**src/rtl/alu_sequencer.sv**
```systemverilog
// Issue controller in front of the shared ALU/ALU-control pair.
// MUL is run as WIDTH shift-and-add passes through the ALU's ADD.
module alu_sequencer #(
  parameter int WIDTH = 16
) (
  input  logic             clk,
  input  logic             reset,
  input  logic             start,
  input  logic [3:0]       op,
  input  logic [WIDTH-1:0] a,
  input  logic [WIDTH-1:0] b,
  output logic             busy,
  output logic             done,
  output logic [WIDTH-1:0] result,
  output logic [3:0]       alu_op,
  output logic [3:0]       alu_func,
  output logic [WIDTH-1:0] alu_a,
  output logic [WIDTH-1:0] alu_b,
  input  logic [WIDTH-1:0] alu_y
);

  localparam int CW = $clog2(WIDTH) + 1;
  localparam logic [3:0] OP_MUL = 4'b1100;
  localparam logic [3:0] OP_ADD = 4'b0010;
  localparam logic [3:0] PASS   = 4'b1111;

  typedef enum logic [1:0] {
    IDLE, EXEC, MULT, DONE
  } state_t;

  state_t           state_q, state_d;
  logic [3:0]       op_q, op_d;
  logic [WIDTH-1:0] a_q, a_d;
  logic [WIDTH-1:0] b_q, b_d;
  logic [WIDTH-1:0] acc_q, acc_d;
  logic [WIDTH-1:0] res_q, res_d;
  logic [CW-1:0]    cnt_q, cnt_d;

  always_ff @(posedge clk) begin
    if (reset) begin
      state_q <= IDLE;
      op_q    <= '0;
      a_q     <= '0;
      b_q     <= '0;
      acc_q   <= '0;
      res_q   <= '0;
      cnt_q   <= '0;
    end else begin
      state_q <= state_d;
      op_q    <= op_d;
      a_q     <= a_d;
      b_q     <= b_d;
      acc_q   <= acc_d;
      res_q   <= res_d;
      cnt_q   <= cnt_d;
    end
  end

  always_comb begin
    state_d  = state_q;
    op_d     = op_q;
    a_d      = a_q;
    b_d      = b_q;
    acc_d    = acc_q;
    res_d    = res_q;
    cnt_d    = cnt_q;
    alu_op   = '0;
    alu_func = '0;
    alu_a    = '0;
    alu_b    = '0;
    unique case (state_q)
      IDLE: begin
        if (start) begin
          op_d    = op;
          a_d     = a;
          b_d     = b;
          acc_d   = '0;
          cnt_d   = '0;
          state_d = (op == OP_MUL) ? MULT : EXEC;
        end
      end
      EXEC: begin
        alu_op   = PASS;
        alu_func = op_q;
        alu_a    = a_q;
        alu_b    = b_q;
        res_d    = alu_y;
        state_d  = DONE;
      end
      MULT: begin
        // one partial product per pass, always WIDTH passes
        alu_op   = PASS;
        alu_func = OP_ADD;
        alu_a    = acc_q;
        alu_b    = b_q[0] ? a_q : '0;
        acc_d    = alu_y;
        a_d      = a_q << 1;
        b_d      = b_q >> 1;
        cnt_d    = cnt_q + 1'b1;
        if (cnt_q == CW'(WIDTH - 1)) begin
          res_d   = alu_y;
          state_d = DONE;
        end
      end
      DONE: state_d = IDLE;
      default: state_d = IDLE;
    endcase
  end

  assign busy   = (state_q != IDLE);
  assign done   = (state_q == DONE);
  assign result = res_q;

endmodule

```
**config.mk**
```make
export PLATFORM = ihp-sg13g2
export DESIGN_NAME = alu_sequencer
export DESIGN_NICKNAME = d
export VERILOG_FILES = /design/src/rtl/alu_sequencer.sv
export SDC_FILE = /design/constraint.sdc
export NUM_CORES = 1
export LEC_CHECK = 0
export BUFFER_PORTS_ARGS = -buffer_cell sg13g2_buf_2
export CAP_MARGIN = 20
export CORE_UTILIZATION = 30
export CTS_CLUSTER_DIAMETER = 30
export DETAILED_ROUTE_END_ITERATION = 8
export GPL_ROUTABILITY_DRIVEN = 0
export PLACE_DENSITY_LB_ADDON = 0.1
export REMOVE_ABC_BUFFERS = 1
export SYNTH_ARGS = -nofsm -noshare
export SYNTH_HDL_FRONTEND = slang
export SYNTH_SLANG_ARGS = --single-unit
```
**constraint.sdc**
```tcl
create_clock -name clk -period 1.6 [get_ports clk]
set_clock_uncertainty 0.05 [all_clocks]
set_input_delay 0.32 -clock clk [delete_from_list [all_inputs] [get_ports clk]]
set_output_delay 0.32 -clock clk [all_outputs]
set_load 0.02 [all_outputs]
```
**ihp-sg13g2_excerpts/config.mk**
```make
# Excerpt of ihp-sg13g2/config.mk
# The design's config.mk overrides what is set with ?=.
export DONT_USE_CELLS += \
sg13g2_lgcp_1 \
sg13g2_sighold \
sg13g2_slgcp_1 \
sg13g2_dfrbp_2
export IO_PLACER_V ?= Metal2
export IO_PLACER_H ?= Metal3
export MIN_ROUTING_LAYER    ?= Metal2
export MAX_ROUTING_LAYER    ?= Metal5
```
**ihp-sg13g2_excerpts/tech.lef**
```lef
# Excerpt of ihp-sg13g2/lef/sg13g2_tech.lef
LAYER Metal2
  TYPE ROUTING ;
  DIRECTION VERTICAL ;
  PITCH 0.48 ;
  WIDTH 0.20 ;
END Metal2
LAYER Metal3
  TYPE ROUTING ;
  DIRECTION HORIZONTAL ;
  PITCH 0.42 ;
  WIDTH 0.20 ;
END Metal3
LAYER Metal4
  TYPE ROUTING ;
  DIRECTION VERTICAL ;
  PITCH 0.48 ;
  WIDTH 0.20 ;
END Metal4
LAYER Metal5
  TYPE ROUTING ;
  DIRECTION HORIZONTAL ;
  PITCH 0.42 ;
  WIDTH 0.20 ;
END Metal5
# Excerpt of ihp-sg13g2/lef/sg13g2_stdcell.lef
SITE CoreSite
  CLASS CORE ;
  SIZE 0.48 BY 3.78 ;
END CoreSite
```
**ihp-sg13g2_excerpts/setRC.tcl**
```tcl
# Excerpt of ihp-sg13g2/setRC.tcl
# kohm/um and pF/um, for estimates until the routed wires are extracted.
set_layer_rc -layer Metal2 -resistance 2.53519E-03 -capacitance 1.69121E-04
set_layer_rc -layer Metal3 -resistance 1.54329E-03 -capacitance 1.82832E-04
set_layer_rc -layer Metal4 -resistance 6.31424E-04 -capacitance 1.66454E-04
set_layer_rc -layer Metal5 -resistance 6.84051E-04 -capacitance 8.57431E-05
set_wire_rc -signal -resistance 2.07259E-03 -capacitance 1.73072E-04
set_wire_rc -clock -resistance 2.48603E-03 -capacitance 1.44812E-04
```
**ihp-sg13g2_excerpts/cells.lib**
```liberty
/* An excerpt, not the whole library; the values are those that the flow read. Cells: for some kinds
   of gate, the type with the most instances after synthesis of the first run. It also covers part
   of the worst setup path after synthesis of the first run. Delay tables are given for some arcs of
   that path, cut to the rows and columns near its slews and loads. Further tables are examples,
   with their first few index points only. Everything else is left out. */
/* ihp-sg13g2/lib/sg13g2_stdcell_typ_1p20V_25C.lib */
library (sg13g2_stdcell_typ_1p20V_25C) {
  delay_model : table_lookup;
  capacitive_load_unit (1,pf);
  leakage_power_unit : "1pW";
  time_unit : "1ns";
  voltage_unit : "1V";
  nom_temperature : 25;
  nom_voltage : 1.2;
  operating_conditions (sg13g2_stdcell_typ_1p20V_25C) {
    process : 1;
    temperature : 25;
    voltage : 1.2;
  }
  lu_table_template (TIMING_DELAY_7x7ds1) {
    variable_1 : input_net_transition;
    variable_2 : total_output_net_capacitance;
  }
  power_lut_template (passive_POWER_7x1ds1) {
    variable_1 : input_transition_time;
  }
  cell (sg13g2_a22oi_1) {
    area : 10.8486;
    cell_leakage_power : 138.865;
    pin (Y) {
      direction : "output";
      function : "!((A1*A2)+(B1*B2))";
    }
    pin (A1) {
      direction : "input";
      capacitance : 0.00310361;
    }
    pin (A2) {
      direction : "input";
      capacitance : 0.00309569;
    }
    pin (B1) {
      direction : "input";
      capacitance : 0.00303787;
    }
    pin (B2) {
      direction : "input";
      capacitance : 0.00301539;
    }
  }
  cell (sg13g2_buf_1) {
    area : 7.2576;
    pin (X) {
      direction : "output";
      function : "A";
      timing () {
        related_pin : "A";
        timing_sense : positive_unate;
        timing_type : combinational;
        cell_rise (TIMING_DELAY_7x7ds1) {
          index_1 ("0.0186, 0.0966, 0.174, 0.3294");
          index_2 ("0.001, 0.0234, 0.039");
          values ( \
            "0.0497009, 0.115315, 0.158891", \
            "0.0829743, 0.149228, 0.192875", \
            "0.103788, 0.170779, 0.214343", \
            "0.132908, 0.202704, 0.246186" \
          );
        }
      }
    }
    pin (A) {
      direction : "input";
      capacitance : 0.00226339;
    }
  }
  cell (sg13g2_buf_2) {
    area : 9.072;
    pin (X) {
      direction : "output";
      function : "A";
      timing () {
        related_pin : "A";
        timing_sense : positive_unate;
        timing_type : combinational;
        cell_rise (TIMING_DELAY_7x7ds1) {
          index_1 ("0.0186, 0.0966, 0.174");
          index_2 ("0.001, 0.0468");
          values ( \
            "0.0560683, 0.126202", \
            "0.0935084, 0.164723", \
            "0.117733, 0.190429" \
          );
        }
      }
    }
    pin (A) {
      direction : "input";
      capacitance : 0.00261926;
    }
  }
  cell (sg13g2_buf_8) {
    area : 23.5872;
    pin (X) {
      direction : "output";
      function : "A";
      timing () {
        related_pin : "A";
        timing_sense : positive_unate;
        timing_type : combinational;
        cell_rise (TIMING_DELAY_7x7ds1) {
          index_1 ("0.0186, 0.0966");
          index_2 ("0.001, 0.1872");
          values ( \
            "0.0558704, 0.128711", \
            "0.0936785, 0.167695" \
          );
        }
      }
    }
    pin (A) {
      direction : "input";
      capacitance : 0.00856578;
    }
  }
  cell (sg13g2_dfrbpq_1) {
    area : 48.9888;
    cell_leakage_power : 510.516;
    pin (Q) {
      direction : "output";
      function : "IQ";
      timing () {
        related_pin : "CLK";
        timing_sense : non_unate;
        timing_type : rising_edge;
        cell_rise (TIMING_DELAY_7x7ds1) {
          index_1 ("0.0186, 0.0966");
          index_2 ("0.001, 0.0234");
          values ( \
            "0.156312, 0.221556", \
            "0.193883, 0.259702" \
          );
        }
      }
    }
    pin (CLK) {
      direction : "input";
      capacitance : 0.00276968;
      internal_power () {
        rise_power (passive_POWER_7x1ds1) {
          index_1 ("0.0186, 0.0966");
          values ( \
            "0.0110468, 0.0106605" \
          );
        }
      }
    }
    pin (D) {
      direction : "input";
      capacitance : 0.00141962;
    }
    pin (RESET_B) {
      direction : "input";
      capacitance : 0.00508666;
    }
    ff (IQ,IQN) {
      clear : "RESET_B'";
      clocked_on : "CLK";
      next_state : "D";
    }
  }
  cell (sg13g2_nor2_1) {
    area : 7.2576;
    cell_leakage_power : 82.9235;
    pin (Y) {
      direction : "output";
      function : "!(A+B)";
    }
    pin (A) {
      direction : "input";
      capacitance : 0.00304068;
    }
    pin (B) {
      direction : "input";
      capacitance : 0.00291906;
    }
  }
  cell (sg13g2_nor2b_1) {
    area : 9.072;
    pin (Y) {
      direction : "output";
      function : "!(A+!B_N)";
      timing () {
        related_pin : "B_N";
        timing_sense : positive_unate;
        timing_type : combinational;
        cell_rise (TIMING_DELAY_7x7ds1) {
          index_1 ("0.0186, 0.0966, 0.174");
          index_2 ("0.001, 0.0234");
          values ( \
            "0.0718906, 0.203199", \
            "0.105429, 0.236985", \
            "0.126989, 0.258726" \
          );
        }
      }
    }
    pin (A) {
      direction : "input";
      capacitance : 0.00292348;
    }
    pin (B_N) {
      direction : "input";
      capacitance : 0.00226593;
    }
  }
  cell (sg13g2_or2_1) {
    area : 9.072;
    pin (X) {
      direction : "output";
      function : "(A+B)";
      timing () {
        related_pin : "A";
        timing_sense : positive_unate;
        timing_type : combinational;
        cell_rise (TIMING_DELAY_7x7ds1) {
          index_1 ("0.0186, 0.0966, 0.174");
          index_2 ("0.0234, 0.039");
          values ( \
            "0.122341, 0.165774", \
            "0.160028, 0.203514", \
            "0.184864, 0.228309" \
          );
        }
      }
    }
    pin (A) {
      direction : "input";
      capacitance : 0.00246875;
    }
    pin (B) {
      direction : "input";
      capacitance : 0.00229712;
    }
  }
}
```
**Cells and area after synthesis of the first run, for the excerpt's cell types**

Instances and area:

| cell | number | area of all instances (um2) |
|---|---|---|
| nor2_1 | 84 | 609.6 |
| dfrbpq_1 | 75 | 3674.2 |
| a22oi_1 | 50 | 542.4 |
| nor2b_1 | 35 | 317.5 |
| buf_1 | 20 | 145.2 |
| buf_2 | 14 | 127.0 |
| buf_8 | 4 | 94.3 |
| or2_1 | 2 | 18.1 |
| other types (18) | 161 | 1812.6 |
| all cells | 445 | 7341.0 |

**Worst setup path after synthesis of the first run, arc by arc**

Ideal clock, no wire load.

- Path type: register to output
- Clock arrival at the launching flip-flop: 0.0000 ns

Arcs:

| cell | timing arc | transitions | input slew (ns) | fanout | load (pF) | cell delay (ns) | arrival at the output (ns) |
|---|---|---|---|---|---|---|---|
| dfrbpq_1 | CLK -> Q | rise -> rise | 0.0000 | 1 | 0.0087 | 0.1698 | 0.1698 |
| buf_8 | A -> X | rise -> rise | 0.0467 | 8 | 0.0284 | 0.0803 | 0.2501 |
| nor2b_1 | B_N -> Y | rise -> rise | 0.0288 | 2 | 0.0052 | 0.1012 | 0.3513 |
| buf_2 | A -> X | rise -> rise | 0.0654 | 10 | 0.0296 | 0.1227 | 0.4740 |
| buf_1 | A -> X | rise -> rise | 0.0716 | 10 | 0.0303 | 0.1577 | 0.6318 |
| or2_1 | A -> X | rise -> rise | 0.1318 | 4 | 0.0269 | 0.1810 | 0.8128 |
| buf_1 | A -> X | rise -> rise | 0.1177 | 1 | 0.0200 | 0.1450 | 0.9578 |

- Data arrival time: 0.9578 ns
- Data required time: 1.2300 ns
- Path slack: 0.2722 ns

==> metrics.txt, run 1 <==
# TYPE chip_impl_metric gauge
chip_impl_info{name="result_of_the_run",value="finished with violations"} 1
chip_impl_info{name="failing_checks",value="max-fanout violations"} 1
chip_impl_metric{name="std_cell_rows",unit=""} 41
chip_impl_metric{name="post_route_cells_drive_above_1_share",unit=""} 0.2408
chip_impl_metric{name="first_pass_grt_wire_length",unit="um"} 27060
chip_impl_metric{name="timing.slew.headroom",unit=""} 0.8739
chip_impl_metric{name="layout.filler_cells",unit=""} 1561
chip_impl_metric{name="maxClockFrequency",unit="MHz"} 662.4
chip_impl_info{name="hold_path.class",value="input port to register"} 1
chip_impl_metric{name="final_max_slew_viol_count",unit=""} 0
chip_impl_metric{name="postPlaceCellArea",unit="um^2"} 9010
chip_impl_metric{name="top_level_ports",unit=""} 113
chip_impl_metric{name="die_extent_in_y",unit="um"} 191.5
chip_impl_info{name="path_class",value="register to output pin"} 1
chip_impl_metric{name="yosysSeqAreaShare",unit=""} 0.5005
chip_impl_metric{name="drc",unit=""} 0
chip_impl_metric{name="reg2reg_depth",unit=""} 7
chip_impl_info{name="cp_cell_sequence",value="nor2b_2 -> buf_8 -> buf_1 -> and2_1 -> buf_2"} 1
chip_impl_metric{name="place.detailed.hpwl",unit="um"} 14050
chip_impl_info{name="grt_setup_unrepaired",value="yes"} 1
chip_impl_metric{name="number_of_max_fanout_violations_in_the_final_report",unit=""} 1
chip_impl_metric{name="htree_num_levels",unit=""} 4
chip_impl_metric{name="drt-wirelength-per-cell",unit="um"} 26.23
chip_impl_info{name="synth_flop_cell",value="sg13g2_dfrbpq_1"} 1
chip_impl_metric{name="p_leak",unit="nW"} 938.9
chip_impl_metric{name="antenna_found_initial",unit=""} 0
chip_impl_metric{name="port_buffers",unit=""} 112
chip_impl_metric{name="final_nets",unit=""} 729
chip_impl_info{name="synth.most_common_cell",value="sg13g2_nor2_1"} 1
chip_impl_metric{name="max-vdd-ir-drop",unit="V"} 0.004534
chip_impl_metric{name="gr-usage-all-layers",unit=""} 0.06736
chip_impl_metric{name="final-hold-violation-count",unit=""} 0
chip_impl_metric{name="drv.max_cap_violation_count",unit=""} 0
chip_impl_info{name="setup.worst_path.start_class",value="register"} 1
chip_impl_metric{name="num_antenna_cells",unit=""} 0
chip_impl_metric{name="synth-warning-count",unit=""} 1
chip_impl_metric{name="finalCoreUtilization",unit=""} 0.4137
chip_impl_metric{name="grt_overflow_total",unit=""} 0
chip_impl_metric{name="layout_min_cycle_time",unit="ns"} 1.510
chip_impl_info{name="setup.worst_path.end_class",value="output pin"} 1
chip_impl_metric{name="worst-endpoint-required",unit="ns"} 1.23
chip_impl_metric{name="starting_utilization_of_the_core_area",unit=""} 0.3037
chip_impl_metric{name="fp.dieW",unit="um"} 191.5
chip_impl_info{name="clockRootBuffer",value="sg13g2_buf_8"} 1
chip_impl_info{name="critical-path-slowest-cell",value="sg13g2_nor2b_2"} 1
chip_impl_metric{name="cts-buffers-inserted",unit=""} 17
chip_impl_metric{name="timing.critical_path.arrival",unit="ns"} 1.14
chip_impl_metric{name="insertion_delay",unit="ns"} 0.30
chip_impl_metric{name="number_of_well_taps",unit=""} 0
chip_impl_metric{name="synth.distinct_cells",unit=""} 26
chip_impl_metric{name="detail-route-antenna-nets",unit=""} 0
chip_impl_metric{name="synthCells",unit=""} 445
chip_impl_metric{name="power-per-cell-area",unit="nW/um^2"} 574.3
chip_impl_metric{name="clk_pin_slew_worst_paths",unit="ns"} 0.03
chip_impl_metric{name="fin_worst_hold_slack",unit="ns"} 0.1481
chip_impl_metric{name="synth.ff_latch_count",unit=""} 75
chip_impl_metric{name="post_cts_hold_buffer_count",unit=""} 0
chip_impl_metric{name="multiInputGateArea",unit="um^2"} 3034
chip_impl_metric{name="via_count",unit=""} 3476
chip_impl_metric{name="die_outline_area",unit="um^2"} 36650
chip_impl_metric{name="timing.critical_path.slowest_cell_delay",unit="ns"} 0.21
chip_impl_metric{name="cts_sinks",unit=""} 75
chip_impl_metric{name="firstDrtPassIters",unit=""} 4
chip_impl_metric{name="timing.final.setup_violations",unit=""} 0
chip_impl_metric{name="syn-cell-area",unit="um^2"} 7343
chip_impl_metric{name="finalWirelength",unit="um"} 17760
chip_impl_metric{name="core_area",unit="um^2"} 24180
chip_impl_metric{name="vias_in_the_first_global_route",unit=""} 3805
chip_impl_info{name="cts_tree",value="done"} 1
chip_impl_metric{name="cts_buffer_depth",unit=""} 2
chip_impl_metric{name="finish.instance_area",unit="um^2"} 10000
chip_impl_metric{name="path_max_fanout",unit=""} 7
chip_impl_metric{name="layout.area.seq",unit="um^2"} 3678
chip_impl_metric{name="grt_max_degree",unit=""} 17
chip_impl_metric{name="syn-mean-instance-area",unit="um^2"} 16.50
chip_impl_metric{name="post-route-period-util",unit=""} 0.9436
chip_impl_metric{name="detail_route.iter0.violations",unit=""} 105
chip_impl_metric{name="holdPathStages",unit=""} 3
chip_impl_metric{name="yosys.area.top_type_share",unit=""} 0.5005
chip_impl_info{name="yosys-top-cells-count",value="sg13g2_nor2_1 (84), sg13g2_dfrbpq_1 (75), sg13g2_a22oi_1 (50)"} 1
chip_impl_metric{name="drt-vias-per-instance",unit=""} 5.134
chip_impl_metric{name="area_delta_synth_final",unit="%"} 36.20
chip_impl_info{name="netlist_top_cells_area",value="sg13g2_dfrbpq_1 (50%), sg13g2_mux2_1 (11%), sg13g2_nor2_1 (8.3%)"} 1
chip_impl_info{name="synth_largest_area_cell",value="sg13g2_dfrbpq_1"} 1
chip_impl_metric{name="tightest_slew",unit="ns"} 0.3161
cells in the final DEF (no fill, tap or decap):
cell	instances
sg13g2_dfrbpq_1	73
sg13g2_nor4_2	1
sg13g2_xnor2_1	2
sg13g2_a21oi_1	9
sg13g2_buf_8	16
sg13g2_nor2b_1	33
sg13g2_buf_16	16
sg13g2_buf_1	40
sg13g2_nor3_1	35
sg13g2_nor4_1	1
sg13g2_nand2b_2	1
sg13g2_buf_2	118
sg13g2_nor2_1	84
sg13g2_or3_1	1
sg13g2_nand2_1	12
sg13g2_nand3_1	2
sg13g2_and2_2	1
sg13g2_o21ai_1	2
sg13g2_inv_1	41
sg13g2_buf_4	4
sg13g2_mux2_1	46
sg13g2_a22oi_1	50
sg13g2_nor2_2	2
sg13g2_dfrbpq_2	2
sg13g2_tiehi	75
sg13g2_or2_1	2
sg13g2_nor2b_2	2
sg13g2_and2_1	5
sg13g2_a21o_1	1
flip-flops by register name, summed over array words and instances, names as in the netlist:
register,count
b_q,16
cnt_q,5
result,16
acc_q,16
op_q,4
a_q,16
state_q,2
kinds of logic (layout without fill, tap and decap cells):
logic type	after synthesis	in the layout	synth area share
AO/OA/AOI/OAI	62	62	0.08921
XOR/XNOR	2	2	0.003955
buffers and inverters	77	235	0.08675
flip-flops	75	75	0.5005
multiplexers	46	46	0.1137
other	1	75	0.0009886
AND/OR/NAND/NOR	182	182	0.2049
cell type report:
class | instances | area share
Inverter | 36 | 0.01959
Clock inverter | 5 | 0.002721
Timing Repair Buffer | 177 | 0.1772
Sequential cell | 75 | 0.3677
Clock buffer | 17 | 0.07493
Multi-Input combinational cell | 292 | 0.3033
Tie cell | 75 | 0.05443
routing by layer:
layer,vias up,wire [um],track usage
Metal2,1528,9516,0.1632
Metal5,-,11,0
Metal3,8,8205,0.1114
Metal4,2,25,0
Metal1,1938,-,-
critical path: cells and delay by family, from the launching register on:
family	cells	cell delay, ns
buffers and inverters	3	0.33
AND/OR/NAND/NOR	2	0.31
flip-flops	1	0.20
where the power goes:
group	switching, mW	internal [mW]
registers	0.0784	2.73
clock network	0.661	1.51
logic	0.394	0.370
repair_timing:
action                     CTS  global route
setup endpoints to repair   37            31
setup buffers                1             6
pin swaps                    1             1
gates resized for setup     16            12
final timing paths:
path,start,to,slack [ns]
worst min register to register,op_q[1],op_q[1],0.25
worst min-delay path,op[3],op_q[3],0.15
worst max-delay path,state_q[0],alu_func[3],0.09
worst max register to register,state_q[0],a_q[11],0.24
metrics by stage:
step / instances / power, mW / setup WS (ns) / setup TNS (ns)
final: 677 / 5.743 / 0.09023 / 0
after global routing: 677 / 5.985 / -0.006437 / -0.02023
after CTS: 671 / 5.769 / 0.0007556 / 0
after detailed placement: 648 / 3.563 / 0.1321 / 0
after global placement: 648 / 3.557 / 0.1701 / 0
after floorplan: 478 / 3.212 / -0.3978 / -14.16
Power figures use the tool's default switching activity.
==> run 2: changes to the inputs <==
RECOVER_POWER = 100   (was default)
SETUP_SLACK_MARGIN = 0.1   (was default)
==> metrics.txt, run 2 (synthesis gave the netlist of run 1 again) <==
# TYPE chip_impl_metric gauge
chip_impl_metric{name="gr-usage-metal2",unit=""} 0.1666
chip_impl_metric{name="area_delta_synth_final",unit="%"} 38.52
chip_impl_info{name="failing_checks",value="max-fanout violations"} 1
chip_impl_metric{name="routed-wl-metal3",unit="um"} 8328
chip_impl_metric{name="reg2reg_depth",unit=""} 7
chip_impl_info{name="timing.critical_path.from",value="state_q[0]"} 1
chip_impl_metric{name="post_route_cells_drive_above_1_share",unit=""} 0.2038
chip_impl_metric{name="grt_max_degree",unit=""} 17
chip_impl_metric{name="port_buffers",unit=""} 112
chip_impl_metric{name="final-hold-violation-count",unit=""} 0
chip_impl_metric{name="max-vdd-ir-drop",unit="V"} 0.004924
chip_impl_metric{name="insertion_delay",unit="ns"} 0.30
chip_impl_metric{name="cts_sinks",unit=""} 75
chip_impl_metric{name="via_count",unit=""} 3528
chip_impl_metric{name="die_extent_in_y",unit="um"} 191.5
chip_impl_metric{name="final_nets",unit=""} 734
chip_impl_metric{name="totalPowerFinal",unit="mW"} 5.781
chip_impl_metric{name="post_cts_hold_buffer_count",unit=""} 0
chip_impl_info{name="final_common_cell",value="sg13g2_nor2_1"} 1
chip_impl_info{name="rr_endpoint",value="result[7]"} 1
chip_impl_metric{name="regToRegSetupSlack",unit="ns"} 0.17
chip_impl_metric{name="fp.dieW",unit="um"} 191.5
chip_impl_info{name="hold_path.class",value="input port to register"} 1
chip_impl_metric{name="place.detailed.hpwl",unit="um"} 14050
chip_impl_metric{name="cts_buffer_depth",unit=""} 2
chip_impl_metric{name="antenna_found_initial",unit=""} 0
chip_impl_metric{name="timing.slew.headroom",unit=""} 0.8845
chip_impl_metric{name="top_level_ports",unit=""} 113
chip_impl_metric{name="wl_metal2",unit="um"} 9519
chip_impl_info{name="crit_path_end",value="alu_op[1]"} 1
chip_impl_info{name="setup.worst_path.end_class",value="output pin"} 1
chip_impl_metric{name="layout.filler_cells",unit=""} 1555
chip_impl_metric{name="detail-route-antenna-nets",unit=""} 0
chip_impl_metric{name="num_antenna_cells",unit=""} 0
chip_impl_metric{name="number_of_max_fanout_violations_in_the_final_report",unit=""} 1
chip_impl_metric{name="maxClockFrequency",unit="MHz"} 667.0
chip_impl_metric{name="first_pass_grt_wire_length",unit="um"} 27390
chip_impl_metric{name="worst-endpoint-required",unit="ns"} 1.23
chip_impl_info{name="setup.worst_path.start_class",value="register"} 1
chip_impl_metric{name="path_max_fanout",unit=""} 7
chip_impl_info{name="path_class",value="register to output pin"} 1
chip_impl_info{name="result_of_the_run",value="finished with violations"} 1
chip_impl_metric{name="global_route.usage.metal3",unit=""} 0.1109
chip_impl_info{name="most-common-layout-cells",value="sg13g2_nor2_1 (85), sg13g2_buf_2 (80), sg13g2_tiehi (75)"} 1
chip_impl_metric{name="grt_overflow_total",unit=""} 0
chip_impl_metric{name="p_leak",unit="nW"} 933.6
chip_impl_metric{name="starting_utilization_of_the_core_area",unit=""} 0.3037
chip_impl_info{name="grt_setup_unrepaired",value="yes"} 1
chip_impl_metric{name="core_area",unit="um^2"} 24180
chip_impl_metric{name="layout_min_cycle_time",unit="ns"} 1.499
chip_impl_metric{name="detail_route.iter0.violations",unit=""} 85
chip_impl_metric{name="htree_num_levels",unit=""} 4
chip_impl_metric{name="cts-buffers-inserted",unit=""} 17
chip_impl_metric{name="timing.critical_path.arrival",unit="ns"} 1.13
chip_impl_metric{name="tightest_slew",unit="ns"} 0.2895
chip_impl_metric{name="detailedPlace.worstSlack",unit="ns"} 0.1321
chip_impl_info{name="timing.rr.start",value="state_q[0]"} 1
chip_impl_metric{name="drt-wirelength-per-cell",unit="um"} 26.32
chip_impl_metric{name="drt-vias-per-instance",unit=""} 5.173
chip_impl_metric{name="vias_in_the_first_global_route",unit=""} 3827
chip_impl_metric{name="final_max_slew_viol_count",unit=""} 0
chip_impl_info{name="cts_tree",value="done"} 1
chip_impl_metric{name="timing.final.setup_violations",unit=""} 0
chip_impl_metric{name="power-per-cell-area",unit="nW/um^2"} 568.4
chip_impl_metric{name="number_of_well_taps",unit=""} 0
chip_impl_info{name="clockRootBuffer",value="sg13g2_buf_8"} 1
chip_impl_metric{name="gr-usage-all-layers",unit=""} 0.06798
chip_impl_metric{name="std_cell_rows",unit=""} 41
chip_impl_metric{name="detailroute.wirelength.metal4",unit="um"} 102
chip_impl_metric{name="drc",unit=""} 0
chip_impl_metric{name="finalWirelength",unit="um"} 17950
chip_impl_metric{name="die_outline_area",unit="um^2"} 36650
chip_impl_metric{name="post-route-period-util",unit=""} 0.9371
chip_impl_info{name="grt.busiest_layer",value="Metal2"} 1
chip_impl_metric{name="drv.max_cap_violation_count",unit=""} 0
chip_impl_metric{name="metal4_usage",unit=""} 0
chip_impl_metric{name="clk_pin_slew_worst_paths",unit="ns"} 0.03
chip_impl_metric{name="firstDrtPassIters",unit=""} 4
chip_impl_metric{name="layout_setup_ws",unit="ns"} 0.1007
## run 2: cell types whose count changed in the layout (fill, tap and decap cells not counted), sizes merged
cell	delta
buf	+5
## run 2: final cells by class
class	instances	area, um^2	share of cell area
flip-flops and latches	75	3678	0.3616
multi-input cells	292	3028	0.2977
repair buffers	182	1945	0.1912
clock buffers	17	749.3	0.07367
tie cells	75	544.3	0.05351
inverters	36	199.6	0.01962
clock inverters	5	27.22	0.002676
## run 2: timing repair
item,CTS,global route
setup buffers,10,2
resized for setup,31,43
pin swaps,2,19
cloned,0,0
endpoints found under the setup margin,39,63
hold endpoints to repair,0,0
## run 2: how the worst min path moves through the flow
stage                 start  endpoint  slack, ns  depth (start not counted)
finish                op[3]   op_q[3]       0.15                          3
global route          op[3]   op_q[3]       0.12                          3
CTS                   op[1]   op_q[1]       0.14                          3
detailed placement  op_q[1]   op_q[1]       0.24                          2
global placement    op_q[3]   op_q[3]       0.24                          2
floorplan           op_q[0]   op_q[0]       0.22                          2
## run 2: report_power, final
group	total, mW	switching [mW]	internal, mW
sequential	2.81	0.0781	2.73
combinational	0.802	0.403	0.399
clock	2.17	0.661	1.51
total	5.78	1.14	4.64
## run 2: per-stage QoR
stage / util / area (um^2) / setup TNS (ns) / hold slack, ns / instances
6_report: 0.4207 / 10170 / 0 / 0.1489 / 682
5_1_grt: 0.4207 / 10170 / 0 / 0.1172 / 682
4_1_cts: 0.4167 / 10080 / 0 / 0.1396 / 680
3_5_place_dp: 0.3727 / 9010 / 0 / 0.2429 / 648
3_3_place_gp: 0.3727 / 9010 / 0 / 0.2352 / 648
2_1_floorplan: - / 7439 / -14.16 / 0.2201 / 478
## run 2: worst max-delay path, cell delays in order, from the launching register on
cell and delay, ns:
sg13g2_dfrbpq_2 0.19, sg13g2_nor2b_2 0.20, sg13g2_buf_8 0.13, sg13g2_buf_8 0.08, sg13g2_or2_2 0.13, sg13g2_buf_8 0.10
## run 2: metal layers
layer,vias to the layer above,share of wire
Metal1,1947,-
Metal2,1558,0.53
Metal3,23,0.46
Metal4,0,0.0057
Metal5,-,0
==> run 3: changes to the inputs <==
ABC_AREA = 1   (was default)
==> metrics.txt, run 3 <==
# TYPE chip_impl_metric gauge
chip_impl_info{name="result_of_the_run",value="finished with violations"} 1
chip_impl_info{name="failing_checks",value="max-fanout violations"} 1
chip_impl_metric{name="gr-usage-all-layers",unit=""} 0.06508
chip_impl_info{name="synth_flop_cell",value="sg13g2_dfrbpq_1"} 1
chip_impl_metric{name="drv.max_cap_violation_count",unit=""} 0
chip_impl_metric{name="timing.critical_path.slowest_cell_delay",unit="ns"} 0.20
chip_impl_metric{name="synthCells",unit=""} 514
chip_impl_metric{name="fin_worst_hold_slack",unit="ns"} 0.1581
chip_impl_metric{name="finalWirelength",unit="um"} 17610
chip_impl_metric{name="cts_buffer_depth",unit=""} 2
chip_impl_metric{name="firstDrtPassIters",unit=""} 4
chip_impl_info{name="path_class",value="register to output pin"} 1
chip_impl_metric{name="port_buffers",unit=""} 112
chip_impl_metric{name="layout.filler_cells",unit=""} 1574
chip_impl_metric{name="synth-warning-count",unit=""} 1
chip_impl_metric{name="first_pass_grt_wire_length",unit="um"} 26960
chip_impl_metric{name="reg2reg_depth",unit=""} 17
chip_impl_metric{name="routed-wl-metal3",unit="um"} 7845
chip_impl_metric{name="wl_metal2",unit="um"} 9570
chip_impl_metric{name="detailroute.wirelength.metal4",unit="um"} 196
chip_impl_metric{name="syn-cell-area",unit="um^2"} 7397
chip_impl_metric{name="p_leak",unit="nW"} 921.7
chip_impl_metric{name="detail-route-antenna-nets",unit=""} 0
chip_impl_metric{name="finish.instance_area",unit="um^2"} 10300
chip_impl_info{name="rr_endpoint",value="a_q[15]"} 1
chip_impl_info{name="setup.worst_path.start_class",value="register"} 1
chip_impl_metric{name="clk_pin_slew_worst_paths",unit="ns"} 0.03
chip_impl_metric{name="yosys.area.top_type_share",unit=""} 0.4967
chip_impl_metric{name="layout_min_cycle_time",unit="ns"} 1.515
chip_impl_metric{name="htree_num_levels",unit=""} 4
chip_impl_metric{name="timing.slew.headroom",unit=""} 0.9251
chip_impl_metric{name="maxClockFrequency",unit="MHz"} 660.0
chip_impl_info{name="synth_largest_area_cell",value="sg13g2_dfrbpq_1"} 1
chip_impl_info{name="hp-start",value="op[3]"} 1
chip_impl_metric{name="fp.dieW",unit="um"} 192.0
chip_impl_metric{name="top_level_ports",unit=""} 113
chip_impl_metric{name="area_delta_synth_final",unit="%"} 39.29
chip_impl_metric{name="worst-endpoint-required",unit="ns"} 1.23
chip_impl_metric{name="syn-mean-instance-area",unit="um^2"} 14.39
chip_impl_metric{name="cts_sinks",unit=""} 75
chip_impl_info{name="timing.rr.start",value="state_q[1]"} 1
chip_impl_info{name="cp_cell_sequence",value="buf_8 -> nor2_2 -> buf_8 -> buf_16 -> buf_2 -> nand2_1 -> o21ai_1 -> buf_2"} 1
chip_impl_metric{name="post_route_cells_drive_above_1_share",unit=""} 0.1945
chip_impl_metric{name="cts-buffers-inserted",unit=""} 17
chip_impl_info{name="final_common_cell",value="sg13g2_buf_1"} 1
chip_impl_metric{name="timing.final.setup_violations",unit=""} 0
chip_impl_metric{name="post-route-period-util",unit=""} 0.9469
chip_impl_metric{name="drt-vias-per-instance",unit=""} 5.013
chip_impl_metric{name="num_antenna_cells",unit=""} 0
chip_impl_metric{name="power-per-cell-area",unit="nW/um^2"} 574.7
chip_impl_metric{name="holdPathStages",unit=""} 3
chip_impl_metric{name="postPlaceCellArea",unit="um^2"} 8996
chip_impl_metric{name="totalPowerFinal",unit="mW"} 5.921
chip_impl_metric{name="final-hold-violation-count",unit=""} 0
chip_impl_metric{name="grt_max_degree",unit=""} 17
chip_impl_info{name="cts_tree",value="done"} 1
chip_impl_metric{name="place.detailed.hpwl",unit="um"} 14130
chip_impl_metric{name="yosysSeqAreaShare",unit=""} 0.4967
chip_impl_info{name="yosys-top-cells-count",value="sg13g2_nand2_1 (82), sg13g2_dfrbpq_1 (75), sg13g2_a21oi_1 (66)"} 1
chip_impl_metric{name="final_max_slew_viol_count",unit=""} 0
chip_impl_metric{name="tightest_slew",unit="ns"} 0.1877
chip_impl_metric{name="stdcell_count",unit=""} 766
chip_impl_info{name="cp_top_family",value="buffers and inverters"} 1
chip_impl_metric{name="dp_cells",unit=""} 720
chip_impl_metric{name="via_count",unit=""} 3840
chip_impl_metric{name="detail_route.iter0.violations",unit=""} 139
chip_impl_info{name="worst_hold_path_ep",value="op_q[3]"} 1
chip_impl_info{name="netlist_top_cells_area",value="sg13g2_dfrbpq_1 (50%), sg13g2_a21oi_1 (8.1%), sg13g2_nand2_1 (8.0%)"} 1
chip_impl_metric{name="max-vdd-ir-drop",unit="V"} 0.008371
chip_impl_metric{name="antenna_found_initial",unit=""} 0
chip_impl_info{name="hold_path.class",value="input port to register"} 1
chip_impl_info{name="synth.most_common_cell",value="sg13g2_nand2_1"} 1
chip_impl_info{name="setup.worst_path.end_class",value="output pin"} 1
chip_impl_metric{name="crit_buf_inv",unit=""} 5
chip_impl_metric{name="core_area",unit="um^2"} 24250
chip_impl_metric{name="regToRegSetupSlack",unit="ns"} 0.17
chip_impl_metric{name="post_cts_hold_buffer_count",unit=""} 0
chip_impl_metric{name="drc",unit=""} 0
chip_impl_metric{name="number_of_max_fanout_violations_in_the_final_report",unit=""} 1
chip_impl_metric{name="number_of_well_taps",unit=""} 0
chip_impl_metric{name="drt-wirelength-per-cell",unit="um"} 22.99
chip_impl_metric{name="starting_utilization_of_the_core_area",unit=""} 0.3050
chip_impl_metric{name="synth.distinct_cells",unit=""} 23
chip_impl_metric{name="synth.ff_latch_count",unit=""} 75
chip_impl_metric{name="final_nets",unit=""} 818
chip_impl_metric{name="die_extent_in_y",unit="um"} 192.0
chip_impl_metric{name="path_max_fanout",unit=""} 7
chip_impl_info{name="critical-path-slowest-cell",value="sg13g2_dfrbpq_2"} 1
chip_impl_metric{name="timing.critical_path.arrival",unit="ns"} 1.15
chip_impl_info{name="grt_setup_unrepaired",value="yes"} 1
chip_impl_metric{name="die_outline_area",unit="um^2"} 36870
chip_impl_info{name="most-common-layout-cells",value="sg13g2_buf_1 (102), sg13g2_buf_2 (76), sg13g2_tiehi (75)"} 1
chip_impl_metric{name="vias_in_the_first_global_route",unit=""} 4096
chip_impl_metric{name="insertion_delay",unit="ns"} 0.29
chip_impl_metric{name="std_cell_rows",unit=""} 41
chip_impl_metric{name="grt_overflow_total",unit=""} 0
chip_impl_info{name="clockRootBuffer",value="sg13g2_buf_8"} 1
==> run 3: layer usage <==
layer / vias to the layer above / share of wire / track usage
Metal3: 33 / 0.45 / 0.1043
Metal4: 0 / 0.011 / 0
Metal5: - / 0 / 0
Metal2: 1659 / 0.54 / 0.1618
Metal1: 2148 / - / -
==> run 3: per-stage QoR <==
stage               utilization  setup slack [ns]  setup TNS (ns)
floorplan                     -            -1.126          -44.99
global placement         0.3709            0.2573               0
detailed placement       0.3709            0.2245               0
CTS                      0.4199           0.07266               0
global route             0.4249          0.005151               0
finish                   0.4249           0.08496               0
==> run 3: kinds of logic (layout without fill, tap and decap cells) <==
group | Yosys count | in the layout | share of synthesized area
AND/OR/NAND/NOR | 210 | 210 | 0.2345
AO/OA/AOI/OAI | 137 | 137 | 0.1724
buffers and inverters | 91 | 269 | 0.09542
flip-flops | 75 | 75 | 0.4967
other | 1 | 75 | 0.0009812
==> run 3: where the power goes <==
part	switching [mW]	internal (mW)
clock network	0.643	1.50
registers	0.0746	2.77
logic	0.520	0.410
==> run 3: what timing repair did <==
| action | in CTS | in global routing |
|---|---|---|
| pin swaps | 7 | 8 |
| cloned | 0 | 0 |
| setup endpoints to repair | 37 | 39 |
| gates resized for setup | 44 | 22 |
| setup buffers | 15 | 9 |
==> run 3: worst max path at each step <==
stage / startpoint / end / slack (ns) / cells past startpoint
after floorplan: start / b_q[0] / -1.13 / 4
after global placement: state_q[1] / alu_b[12] / 0.26 / 7
after detailed placement: state_q[1] / alu_b[12] / 0.22 / 7
after CTS: state_q[1] / alu_b[12] / 0.07 / 8
after global routing: state_q[1] / alu_b[8] / 0.005 / 8
final: state_q[1] / alu_b[2] / 0.08 / 8
==> run 3: area by class of cell <==
cell class                 instances  area (um^2)  area share
sequential                        75         3678      0.3569
multi-input combinational        347         3068      0.2978
timing repair buffer             196         1932      0.1875
clock buffer                      17        749.3     0.07272
tie                               75        544.3     0.05283
inverter                          51        304.8     0.02958
clock inverter                     5        27.22    0.002641
==> run 3: worst register-to-register path, delay by kind of cell, from the launching register on <==
kind	cells	stage delay [ns]
buffers and inverters	12	0.77
flip-flops	1	0.20
AND/OR/NAND/NOR	3	0.16
AO/OA/AOI/OAI	2	0.13
